## src/rtl/decode_fwd_stage.sv

```systemverilog
// Decode-side operand resolution: bypass-network priority select, late-result
// scoreboard, and a single registered operand stage with valid/ready handshake.
module decode_fwd_stage #(
    parameter int NRP  = 2,
    parameter int NFWD = 4,
    parameter int DW   = 32,
    parameter int AW   = 5
) (
    input  logic              clk,
    input  logic              reset,
    input  logic              in_valid,
    output logic              in_ready,
    input  logic [NRP*AW-1:0] src_id,
    input  logic [NRP-1:0]    src_en,
    input  logic [NRP*DW-1:0] rf_data,
    input  logic [AW-1:0]     dst_id,
    input  logic              dst_en,
    input  logic              dst_late,
    input  logic [NFWD-1:0]   fwd_valid,
    input  logic [NFWD*AW-1:0] fwd_dst,
    input  logic [NFWD-1:0]   fwd_ok,
    input  logic [NFWD*DW-1:0] fwd_data,
    input  logic              sb_clr,
    input  logic [AW-1:0]     sb_clr_id,
    input  logic              flush,
    output logic              out_valid,
    input  logic              out_ready,
    output logic [NRP*DW-1:0] out_val,
    output logic [AW-1:0]     out_dst,
    output logic [15:0]       stall_cnt
);

    localparam int NREG = 1 << AW;

    function automatic logic [15:0] sat_inc16(input logic [15:0] v);
        return (v == 16'hFFFF) ? v : v + 16'd1;
    endfunction

    logic [NREG-1:0]   pend;
    logic [NREG-1:0]   pend_nxt;
    logic [NRP-1:0]    used;
    logic [NRP-1:0]    hit;
    logic [NRP-1:0]    hit_ok;
    logic [DW-1:0]     hit_data [NRP];
    logic [NRP-1:0]    hazard;
    logic [NRP*DW-1:0] opnd;
    logic              stall;
    logic              accept;

    logic              vld_p1;
    logic [NRP*DW-1:0] val_p1;
    logic [AW-1:0]     dst_p1;
    logic [15:0]       cnt;

    // Scanning from oldest to youngest lets the youngest match overwrite,
    // so a younger ready writer shadows any older not-yet-computed one.
    always_comb begin
        opnd   = '0;
        hazard = '0;
        for (int i = 0; i < NRP; i++) begin
            hit[i]      = 1'b0;
            hit_ok[i]   = 1'b0;
            hit_data[i] = '0;
            for (int k = NFWD - 1; k >= 0; k--) begin
                if (fwd_valid[k] && (fwd_dst[k*AW +: AW] == src_id[i*AW +: AW])) begin
                    hit[i]      = 1'b1;
                    hit_ok[i]   = fwd_ok[k];
                    hit_data[i] = fwd_data[k*DW +: DW];
                end
            end
            used[i] = src_en[i] && (src_id[i*AW +: AW] != '0);
            if (used[i]) begin
                opnd[i*DW +: DW] = hit[i] ? hit_data[i] : rf_data[i*DW +: DW];
                hazard[i]        = hit[i] ? !hit_ok[i] : pend[src_id[i*AW +: AW]];
            end
        end
    end

    assign stall    = |hazard;
    assign in_ready = !stall && (!vld_p1 || out_ready);
    assign accept   = in_valid && in_ready && !flush;

    // Clear is applied before set so a same-cycle set of the same id wins.
    always_comb begin
        pend_nxt = pend;
        if (sb_clr) begin
            pend_nxt[sb_clr_id] = 1'b0;
        end
        if (accept && dst_en && dst_late && (dst_id != '0)) begin
            pend_nxt[dst_id] = 1'b1;
        end
        pend_nxt[0] = 1'b0;
    end

    always_ff @(posedge clk or posedge reset) begin
        if (reset) begin
            pend <= '0;
        end else begin
            pend <= pend_nxt;
        end
    end

    // ---- p1: registered operand stage ----
    always_ff @(posedge clk or posedge reset) begin
        if (reset) begin
            vld_p1 <= 1'b0;
            val_p1 <= '0;
            dst_p1 <= '0;
        end else if (flush) begin
            vld_p1 <= 1'b0;
        end else if (accept) begin
            vld_p1 <= 1'b1;
            val_p1 <= opnd;
            dst_p1 <= dst_en ? dst_id : '0;
        end else if (vld_p1 && out_ready) begin
            vld_p1 <= 1'b0;
        end
    end

    always_ff @(posedge clk or posedge reset) begin
        if (reset) begin
            cnt <= '0;
        end else if (in_valid && stall) begin
            cnt <= sat_inc16(cnt);
        end
    end

    assign out_valid = vld_p1;
    assign out_val   = val_p1;
    assign out_dst   = dst_p1;
    assign stall_cnt = cnt;

endmodule

```

## config.mk

```make
export PLATFORM = ihp-sg13g2
export DESIGN_NAME = decode_fwd_stage
export DESIGN_NICKNAME = d
export VERILOG_FILES = /design/src/rtl/decode_fwd_stage.sv
export SDC_FILE = /design/constraint.sdc
export NUM_CORES = 1
export LEC_CHECK = 0
export CAP_MARGIN = 15
export CORE_MARGIN = 20
export CORE_UTILIZATION = 58
export CTS_BUF_LIST = sg13g2_buf_16
export DETAILED_ROUTE_END_ITERATION = 12
export DONT_BUFFER_PORTS = 1
export PLACE_DENSITY = 0.85
export REMOVE_ABC_BUFFERS = 1
export SLEW_MARGIN = 10
export SYNTH_ARGS = -nofsm -noshare
export SYNTH_HDL_FRONTEND = slang
export SYNTH_SLANG_ARGS = --single-unit
```

## constraint.sdc

```tcl
create_clock -name clk -period 2.5 [get_ports clk]
set_input_delay 0.375 -clock clk [delete_from_list [all_inputs] [get_ports clk]]
set_output_delay 0.375 -clock clk [all_outputs]
set_load 0.03 [all_outputs]
```

==> out/qor.yml, run 1 <==
outcome:
  status: "finished with violations"
  violations: "max-fanout violations"
synth:
  synth.most_common_cell: "dfrbpq_1"
  synth_seq_cells: 117
  synth.distinct_cells: 30
  avgSynthCellArea_um2: 16.0
  ys.warnings.count: 1
  syn_inst: 934
  synth_top_area_share_pct: 38.3
  yosysTopAreaCell: "dfrbpq_1"
  synth_area_mm2: 0.0150
  yosys-top-cells-count: "117 x dfrbpq_1, 88 x mux2_1, 74 x nor2_1, 72 x a22oi_1, 72 x o21ai_1"
  synth_area_leaders: "dfrbpq_1 38%, mux2_1 11%, a221oi_1 6.6%, or3_1 5.6%, a22oi_1 5.2%"
  ys.flop_type: "dfrbpq_1"
  ys_seq_area_share_pct: 38.3
route:
  highest_layer: "Metal5"
  wl_metal4_um: 3530
  wl_metal3_um: 20500
  firstDrtPassIters: 5
  metal2_length_um: 21200
  routed_via_density: 8.34
  wl_um: 45500
  drc_errors: 0
  drt_iter0_drc: 946
  vias: 8479
  ant_nets: 0
  avgRoutedWirePerCell_um: 44.8
worst_hold_path:
  hp-start: "dst_id[2]"
  hold_class: "in -> reg"
grt:
  grt_start_max_net_pins: 18
  overflow: 0
  grt_use_total_pct: 14.3
  grt_pass1_vias: 7942
  antenna_found_initial: 0
  grt_pass1_wl_um: 64100
placed_design:
  post-place-ws_ns: 0.0187
  routabilityCongestion: 0.555
  dp_hpwl_um: 35300
  io_buffers: 0
timing:
  setup_ws_ns: 0.251
  finClkSkew_ns: 0.0102
  final_hold_viol_count: 0
  fin_crit_sh_pct: 89.9
  whs_ns: 0.195
  slew_headroom_pct: 81.3
  fmax_mhz: 445
  setup_viol: 0
  tightest_slew_ns: 0.468
  min_period_ns: 2.25
  rsz0062_at_grt: "no"
  drv_fanout: 1
  finalSetupTns_ns: 0
  maxSlewViolCount: 0
power:
  power_leakage_nw: 613
  p_clk_share_pct: 48.4
  vdd_drop_max_mv: 9.92
  pwr_density_cell_mw_per_mm2: 453
  p_comb_share_pct: 7.5
  swShare_pct: 22.0
  internal-power_mw: 6.13
  p_seq_share_pct: 44.1
  p_switching_mw: 1.73
clock_tree:
  ctsResizeCount: 0
  clock_latency_ns: 0.29
  ctsHoldBuffers: 0
  clk_pin_slew_ns: 0.02
  clock_sinks: 117
  cts-htree-levels: 5
  cts_tree: "built"
  ctsLongestPathBuffers: 3
  numCtsBuffers: 49
  postCtsSetupRepairBufs: 0
  root_buffer: "buf_16"
floorplan:
  top_level_ports: 337
  initial_core_util_pct: 60.3
  core_mm2: 0.0248
  fp.dieW_um: 201
  dieArea_mm2: 0.0403
  tap_cells: 0
  fp.dieH_um: 201
  std_cell_rows: 41
final_layout:
  final_nets: 1258
  diodes: 0
  layout-drive-gt1-share_pct: 6.29
  fin_util_pct: 69.9
  fill_cells: 1070
  area_delta_synth_final_pct: 15.9
run:
  maxCapViolations: 0
worst_setup_path:
  path_max_fanout: 15
  crit_path_end_kind: "output port"
  crit_type: "in -> out"
  reg2reg_from: "pend[20]"
  start_kind: "input pin"
  required_ns: 2.12
  cp.arrival_ns: 1.87
  startpoint: "src_id[1]"
final timing paths:
check,endpoint,slack [ns],cells after the start
max,in_ready,0.25,7
min,out_dst[2],0.19,2
max reg2reg,pend[12],0.51,10
min reg2reg,pend[6],0.31,2
max in group asynchronous,pend[18],1.32,4
min in group asynchronous,stall_cnt[13],0.41,1
flip-flops by register name, indices dropped and copies added (netlist names):
register   cells
pend          31
stall_cnt     16
out_valid      1
out_dst        5
out_val       64
per-layer routing:
layer / track usage, % / up-vias
Metal1: - / 3758
Metal2: 34.7 / 4063
Metal3: 22.6 / 632
Metal4: 1.21 / 26
Metal5: 0.255 / -
worst max-delay path, cell delays in order:
cell	delay [ns]
xor2_1	0.10
nor4_1	0.10
and3_1	0.15
nor4_2	0.41
a221oi_1	0.21
or2_1	0.23
nor2b_1	0.28
power by group through the flow:
stage                     registers, mW  clock network (mW)  logic [mW]
after floorplan                    3.37                   0       0.493
after global placement             3.47                   0       0.546
after detailed placement           3.48                   0       0.558
after CTS                          3.47                3.80       0.578
after global routing               3.49                3.91       0.632
final                              3.47                3.80       0.589
cells by family (layout without fill, tap and decap cells):
logic type | after synthesis | after routing | share of synthesized area [%]
xor gates and xnor gates | 54 | 54 | 5.23
and+or+nand+nor | 277 | 277 | 18.3
DFF | 117 | 117 | 38.3
muxes | 92 | 92 | 11.7
AOI/OAI and AO/OA | 284 | 284 | 20.6
buffers and inverters | 110 | 193 | 5.98
per-stage QoR:
| step | std cells | power, mW | area, µm² |
|---|---|---|---|
| after global placement | 957 | 4.02 | 15100 |
| final | 1017 | 7.86 | 17400 |
| after floorplan | 835 | 3.86 | 14100 |
| after CTS | 1017 | 7.84 | 17400 |
| after detailed placement | 957 | 4.04 | 15100 |
| after global routing | 1017 | 8.03 | 17400 |
cells in the final DEF (no fill, tap or decap):
cell type / instances
mux4_1: 4
nor4_1: 6
or3_1: 66
a22oi_1: 72
dfrbpq_1: 117
a21oi_1: 70
or2_1: 5
and4_1: 4
buf_1: 109
nand2_1: 21
inv_1: 22
o21ai_1: 72
nand3b_1: 4
nand3_1: 16
xnor2_1: 14
a221oi_1: 68
buf_8: 1
and3_1: 12
and2_1: 13
nor3_1: 3
nor2_1: 74
buf_16: 49
nor4_2: 2
xor2_1: 40
buf_4: 1
buf_2: 11
nor2b_1: 17
nand2b_1: 11
nand4_1: 23
a21o_1: 2
mux2_1: 88
area by class of cell:
type,count,area [µm²],area share [%]
flip-flops and latches,117,5730,33.0
clock buffers,49,2220,12.8
repair buffers,122,929,5.35
inverters,11,59.9,0.345
clock inverters,11,59.9,0.345
multi-input cells,707,8360,48.1
(Power assumes the default switching activity.)
==> run 2: changes to the inputs <==
--- a/config.mk
+++ b/config.mk
@@ -5,13 +5,14 @@
 export SDC_FILE = /design/constraint.sdc
 export NUM_CORES = 1
 export LEC_CHECK = 0
+export ABC_AREA = 1
 export CAP_MARGIN = 15
 export CORE_MARGIN = 20
-export CORE_UTILIZATION = 58
+export CORE_UTILIZATION = 50
 export CTS_BUF_LIST = sg13g2_buf_16
 export DETAILED_ROUTE_END_ITERATION = 12
 export DONT_BUFFER_PORTS = 1
-export PLACE_DENSITY = 0.85
+export PLACE_DENSITY = 0.75
 export REMOVE_ABC_BUFFERS = 1
 export SLEW_MARGIN = 10
 export SYNTH_ARGS = -nofsm -noshare
==> run 2 against run 1 <==
The flow still finishes with violations (max-fanout violations). Via count increased by 20%. Sequential cell count unchanged. Clock power about the same. Die area increased by 22%. Clock skew decreased by 0.0029 ns. Worst hold slack got worse by 0.018 ns. Combinational power increased by 12%. Register-to-register slack got worse by 0.06 ns. Critical path type is now reg -> reg.
==> out/qor.yml, run 2 <==
outcome:
  status: "finished with violations"
  violations: "max-fanout violations"
synth:
  syn_inst: 1391  # +49%
  synth.distinct_cells: 26  # -13%
  synth_area_mm2: 0.0165  # +10%
  ys.warnings.count: 1  # unchanged
  synth_top_area_share_pct: 34.7  # -3.6 points
  yosys-top-cells-count: "300 x nand2_1, 182 x o21ai_1, 173 x a21oi_1, 160 x inv_1, 117 x dfrbpq_1"
  yosysTopAreaCell: "dfrbpq_1"
  synth_seq_cells: 117  # unchanged
  synth.most_common_cell: "nand2_1"
  synth_area_leaders: "dfrbpq_1 35%, nand2_1 13%, o21ai_1 10%, a21oi_1 9.5%, nand3_1 5.6%"
  ys.flop_type: "dfrbpq_1"
  ys_seq_area_share_pct: 34.7  # -3.6 points
  avgSynthCellArea_um2: 11.9  # -26%
floorplan:
  fp.dieH_um: 222  # +11%
  std_cell_rows: 47  # +15%
  top_level_ports: 337  # unchanged
  fp.dieW_um: 222  # +11%
  initial_core_util_pct: 51.3  # -9.0 points
  dieArea_mm2: 0.0492  # +22%
  core_mm2: 0.0322  # +30%
  tap_cells: 0  # unchanged
timing:
  whs_ns: 0.177  # -0.0177 ns
  fin_crit_sh_pct: 82.2  # -7.8 points
  maxSlewViolCount: 0  # unchanged
  tightest_slew_ns: 0.512  # +0.0438 ns
  rsz0062_at_grt: "no"
  fmax_mhz: 487  # +9.4%
  setup_viol: 0  # unchanged
  drv_fanout: 1  # unchanged
  slew_headroom_pct: 79.6  # -1.7 points
  final_hold_viol_count: 0  # unchanged
  min_period_ns: 2.05  # -0.194 ns
  finClkSkew_ns: 0.00726  # -0.00295 ns
grt:
  grt_start_max_net_pins: 19  # +1
  overflow: 0  # unchanged
  grt_pass1_wl_um: 71300  # +11%
  grt_busiest_layer: "Metal2"
  gr-usage-metal3_pct: 21.9  # -0.66 points
  grt_pass1_vias: 9440  # +19%
  use_metal4_pct: 0.675  # -0.54 points
  antenna_found_initial: 0  # unchanged
  grt_util_metal2_pct: 30.1  # -4.6 points
  grt_use_total_pct: 12.9  # -1.4 points
final_layout:
  ff_latch_area_mm2: 0.00573  # unchanged
  final_cell_mix: "300 x nand2_1, 182 x o21ai_1, 173 x a21oi_1"
  multi_input_area_mm2: 0.00900  # +7.7%
  layout_commonest_cell: "nand2_1"
  diodes: 0  # unchanged
  largest_register_ffs: 64  # unchanged
  instances_no_fill: 1492  # +47%
  final_nets: 1733  # +38%
  fill_cells: 1798  # +68%
  layout-drive-gt1-share_pct: 5.83  # -0.46 points
  area_delta_synth_final_pct: 14.9
route:
  drc_errors: 0  # unchanged
  avgRoutedWirePerCell_um: 33.5  # -25%
  metal2_length_um: 22100  # +4.6%
  vias: 10153  # +20%
  firstDrtPassIters: 5  # unchanged
  wl_um: 50000  # +9.8%
  ant_nets: 0  # unchanged
  routed_via_density: 6.80  # -18%
  wl_metal4_um: 3780  # +7.1%
  drt_iter0_drc: 801  # -15%
  wl_metal3_um: 23900  # +17%
worst_hold_path:
  hp-start: "flush"
  hold_class: "in -> reg"
clock_tree:
  clock_latency_ns: 0.29  # about the same
  cts-htree-levels: 5  # unchanged
  postCtsSetupRepairBufs: 0  # unchanged
  numCtsBuffers: 49  # unchanged
  ctsHoldBuffers: 0  # unchanged
  cts_tree: "built"
  ctsResizeCount: 0  # unchanged
  ctsLongestPathBuffers: 3  # unchanged
  root_buffer: "buf_16"
  clk_pin_slew_ns: 0.02  # about the same
  clock_sinks: 117  # unchanged
placed_design:
  placedCellCount: 1432  # +50%
  routabilityCongestion: 0.571  # +3.0%
  io_buffers: 0  # unchanged
  dp_hpwl_um: 41100  # +16%
worst_setup_path:
  start_kind: "flop"
  path_max_fanout: 8  # -7
  crit_path_end_kind: "flop"
  crit_type: "reg -> reg"
  required_ns: 2.65  # +0.53 ns
  startpoint: "stall_cnt[0]"
  reg2reg_from: "stall_cnt[0]"
  cp.arrival_ns: 2.20  # +0.33 ns
power:
  power_leakage_nw: 941  # +54%
  pwr_density_cell_mw_per_mm2: 413  # -8.7%
  vdd_drop_max_mv: 7.90  # -20%
  power.total_mw: 7.86  # about the same
run:
  maxCapViolations: 0  # unchanged
run 2: cell count changes after synthesis, moves of 12 or more:
cell      change
nand2_1     +279
or3_1        -66
a21oi_1     +103
inv_1       +149
mux2_1       -88
and3_1       -12
a221oi_1     -67
nand4_1      -22
xnor2_1      +15
nand3_1      +86
and2_1       -13
a21o_1       +31
o21ai_1     +110
xor2_1       -28
run 2: logic make-up (layout without fill, tap and decap cells):
group,count (synthesis),count (layout),share of synthesized area [%]
AO/OA/AOI/OAI,454,454,26.4
buffers and inverters,267,368,11.0
AND/OR/NAND/NOR,512,512,24.4
flip-flops,117,117,34.7
XOR/XNOR,41,41,3.60
run 2: worst max-delay path: stages, from the launching register on:
cell	delay (ns)
dfrbpq_1	0.32
nand3_1	0.20
nor2b_2	0.10
nand2_2	0.08
nor2b_2	0.08
nand3_1	0.14
nor2b_2	0.11
nand3_1	0.17
nor3_2	0.15
nand3_1	0.14
nand2_2	0.12
buf_1	0.19
xnor2_1	0.12
run 2: worst paths after layout:
kind / to / slack [ns] / cells after the start
worst min register to register: pend[27] / 0.30 / 2
max in group asynchronous: out_val[17] / 1.42 / 4
worst max register to register: stall_cnt[0] / 0.45 / 12
min in group asynchronous: out_val[38] / 0.50 / 2
worst min-delay path: out_valid / 0.18 / 1
worst max-delay path: stall_cnt[0] / 0.45 / 12
run 2: stage by stage:
stage | worst slack, ns | TNS (ns) | util (%) | cell area (µm²)
2_1_floorplan | -2.48 | -229.44 | - | 15600
3_3_place_gp | 0.355 | 0 | 51.9 | 16700
3_5_place_dp | 0.287 | 0 | 51.9 | 16700
4_1_cts | 0.430 | 0 | 59.0 | 19000
5_1_grt | 0.274 | 0 | 59.0 | 19000
6_report | 0.445 | 0 | 59.0 | 19000
run 2: where the power goes:
group	internal [mW]	total (mW)	switching, mW
clock	2.85	3.79	0.944
sequential	2.96	3.41	0.453
combinational	0.255	0.658	0.402
total	6.06	7.86	1.80
run 2: routing by layer:
metal   vias to the layer above  share of wire (%)
Metal5                        -               0.26
Metal4                       18                7.6
Metal3                      550                 48
Metal2                     4690                 44
Metal1                     4895                  -
run 2: cell type report:
cell class / count / share of cell area (%)
timing repair buffer: 141 / 5.66
multi-input combinational: 1007 / 47.3
clock inverter: 11 / 0.315
inverter: 167 / 4.85
clock buffer: 49 / 11.7
sequential: 117 / 30.2
==> run 3: changes to the inputs <==
--- a/config.mk
+++ b/config.mk
@@ -5,14 +5,14 @@
 export SDC_FILE = /design/constraint.sdc
 export NUM_CORES = 1
 export LEC_CHECK = 0
-export ABC_AREA = 1
+export ABC_AREA = 0
 export CAP_MARGIN = 15
 export CORE_MARGIN = 20
 export CORE_UTILIZATION = 50
 export CTS_BUF_LIST = sg13g2_buf_16
 export DETAILED_ROUTE_END_ITERATION = 12
 export DONT_BUFFER_PORTS = 1
-export PLACE_DENSITY = 0.75
+export PLACE_DENSITY = 0.73
 export REMOVE_ABC_BUFFERS = 1
 export SLEW_MARGIN = 10
 export SYNTH_ARGS = -nofsm -noshare
==> constraint.sdc (replaced) <==
create_clock -name clk -period 2.1 [get_ports clk]
set_input_delay 0.315 -clock clk [delete_from_list [all_inputs] [get_ports clk]]
set_output_delay 0.315 -clock clk [all_outputs]
set_load 0.03 [all_outputs]
==> run 3 against run 2 <==
The run still ends with max-fanout violations unresolved. Worst setup slack worse by 0.24 ns. Clock-buffer cell count unchanged. Via count down 19%. Critical path depth down 4. Utilization up 0.98 points. Final cell count down 31%. Clock skew up 0.0019 ns. Global-route usage down 0.070 points. Sequential power up 19%. Wire length down 8.6%. Combinational power up 13%. Die area down 7.8%.
==> out/qor.yml, run 3 (same netlist as run 1, synthesis figures left out) <==
power:
  power_leakage_nw: 879  # -6.7%
  vdd_drop_max_mv: 5.89  # -26%
  p_seq_share_pct: 43.6  # +0.2 points
  p_switching_mw: 2.03  # +13%
  swShare_pct: 21.7  # -1.2 points
  pwr_density_cell_mw_per_mm2: 531  # +28%
  p_comb_share_pct: 8.0  # -0.4 points
  p_clk_share_pct: 48.5  # +0.3 points
  internal-power_mw: 7.32  # +21%
clock_tree:
  numCtsBuffers: 49  # unchanged
  clock_latency_ns: 0.29  # about the same
  clock_sinks: 117  # unchanged
  root_buffer: "buf_16"
  ctsHoldBuffers: 0  # unchanged
  cts-htree-levels: 5  # unchanged
  clk_pin_slew_ns: 0.02  # about the same
  cts_tree: "built"
  ctsLongestPathBuffers: 3  # unchanged
route:
  ant_nets: 0  # unchanged
  drc_errors: 0  # unchanged
  wl_um: 45700  # -8.6%
  drt_iter0_drc: 615  # -23%
  routed_via_density: 7.99  # +17%
  wl_metal3_um: 21600  # -9.8%
  metal2_length_um: 21300  # -3.7%
  firstDrtPassIters: 5  # unchanged
  wl_metal4_um: 2770  # -27%
  vias: 8257  # -19%
  avgRoutedWirePerCell_um: 44.2  # +32%
worst_setup_path:
  reg2reg_from: "pend[21]"
  r2r_slack_ns: 0.26  # -0.19 ns
  start_kind: "flop"
  path_max_fanout: 6  # -2
  reg2reg_depth: 12  # unchanged
  required_ns: 1.78  # -0.87 ns
  crit_chain: "mux4_1 -> nand2_1 -> nand4_1 -> nand4_1 -> a221oi_1 -> or2_2 -> nor2b_1 -> buf_2"
  cp.arrival_ns: 1.58  # -0.62 ns
  crit_path_frequent_cell: "nand4_1"
  crit_slowest_cell: "a221oi_1"
  rr_endpoint: "pend[16]"
  crit_path_max_incr_delay_ns: 0.25  # -0.07 ns
  crit_path_end_kind: "output port"
  crit_type: "reg -> out"
floorplan:
  initial_core_util_pct: 51.0  # -0.34 points
  fp.dieW_um: 213  # -4.0%
  std_cell_rows: 45  # -4.3%
  fp.dieH_um: 213  # -4.0%
  tap_cells: 0  # unchanged
  top_level_ports: 337  # unchanged
  dieArea_mm2: 0.0454  # -7.8%
  core_mm2: 0.0294  # -8.8%
final_layout:
  instances_no_fill: 1034  # -31%
  fill_cells: 1457  # -19%
  final_nets: 1275  # -26%
  fin_util_pct: 59.9  # +0.98 points
  stdcell_area_mm2: 0.0176  # -7.3%
  layout_commonest_cell: "dfrbpq_1"
  diodes: 0  # unchanged
  layout-drive-gt1-share_pct: 7.74  # +1.9 points
  area_delta_synth_final_pct: 17.6
  final_cell_mix: "117 x dfrbpq_1, 111 x buf_1, 88 x mux2_1"
  largest_register_ffs: 64  # unchanged
outcome:
  violations: "max-fanout violations"
  status: "finished with violations"
grt:
  grt_util_metal2_pct: 30.8  # +0.72 points
  grt_start_max_net_pins: 18  # -1
  grt_use_total_pct: 12.9  # -0.070 points
  grt_pass1_wl_um: 64600  # -9.4%
  grt_busiest_layer: "Metal2"
  gr-usage-metal3_pct: 21.2  # -0.73 points
  use_metal4_pct: 0.630  # -0.045 points
  overflow: 0  # unchanged
  grt_pass1_vias: 7944  # -16%
  antenna_found_initial: 0  # unchanged
placed_design:
  io_buffers: 0  # unchanged
  dp_hpwl_um: 37000  # -9.9%
  place_area_mm2: 0.0153  # -8.4%
  routabilityCongestion: 0.624  # +9.3%
  placedCellCount: 972  # -32%
timing:
  drv_fanout: 1  # unchanged
  whs_ns: 0.136  # -0.0412 ns
  tightest_slew_ns: 0.468  # -0.0445 ns
  final_hold_viol_count: 0  # unchanged
  maxSlewViolCount: 0  # unchanged
  slew_headroom_pct: 81.3  # +1.8 points
  min_period_ns: 1.90
  rsz0062_at_grt: "no"
  fmax_mhz: 526
  finClkSkew_ns: 0.00917  # +0.00191 ns
  setup_viol: 0  # unchanged
  fin_crit_sh_pct: 90.5
worst_hold_path:
  holdPathEnd: "out_dst[1]"
  holdPathStages: 2  # +1
  hp-start: "dst_id[1]"
  hold_class: "in -> reg"
run:
  maxCapViolations: 0  # unchanged
==> run 3: cell count changes in the layout (fill, tap and decap cells not counted), moves of 86 or more <==
cell and change:
inv_1 -149, o21ai_1 -110, mux2_1 +88, nand2_1 -279, nand3_1 -86, a21oi_1 -103
==> run 3: through the flow <==
stage          power [mW]  setup slack [ns]  TNS [ns]
6_report             9.35             0.200         0
5_1_grt              9.57            0.0275         0
4_1_cts              9.35            0.0967         0
3_5_place_dp         4.82            0.0751         0
3_3_place_gp         4.80            0.0933         0
2_1_floorplan        4.60             -4.61   -495.16
==> run 3: how the worst max path moves through the flow <==
| stage | start | endpoint | slack (ns) | cells after the start |
|---|---|---|---|---|
| 6_report | pend[22] | in_ready | 0.20 | 8 |
| 5_1_grt | pend[22] | in_ready | 0.03 | 8 |
| 4_1_cts | pend[21] | in_ready | 0.1 | 8 |
| 3_5_place_dp | fwd_dst[11] | out_valid | 0.08 | 11 |
| 3_3_place_gp | fwd_dst[11] | out_valid | 0.09 | 11 |
| 2_1_floorplan | src_id[5] | pend[26] | -4.61 | 8 |
==> run 3: cell type report <==
class                      instances  area (µm²)  area share (%)
clock buffer                      49        2220            12.6
clock inverter                    11        59.9           0.340
inverter                          11        59.9           0.340
multi-input combinational        707        8360            47.4
sequential                       117        5730            32.5
timing repair buffer             139        1190            6.74
==> run 3: routing by layer <==
layer	part of all wire [%]	up-vias
Metal2	47	3982
Metal1	-	3792
Metal4	6.1	2
Metal3	47	481
Metal5	0	-
==> run 3: worst max-delay path: cells and delay by family (launching register included) <==
kind                   cells  cell delay [ns]
AOI/OAI and AO/OA          1             0.25
and+or+nand+nor            5             0.53
DFF                        1             0.21
muxes                      1             0.19
buffers and inverters      1             0.11
==> run 3: repair_timing <==
action                     CTS  global route
setup buffers                0             2
setup endpoints to repair    0             1
resized for setup            0             1
==> run 3: power groups by stage <==
stage / combinational [mW] / sequential [mW] / clock [mW]
2_1_floorplan: 0.586 / 4.01 / 0
3_3_place_gp: 0.709 / 4.09 / 0
3_5_place_dp: 0.727 / 4.10 / 0
4_1_cts: 0.733 / 4.08 / 4.54
5_1_grt: 0.806 / 4.11 / 4.65
6_report: 0.744 / 4.07 / 4.53
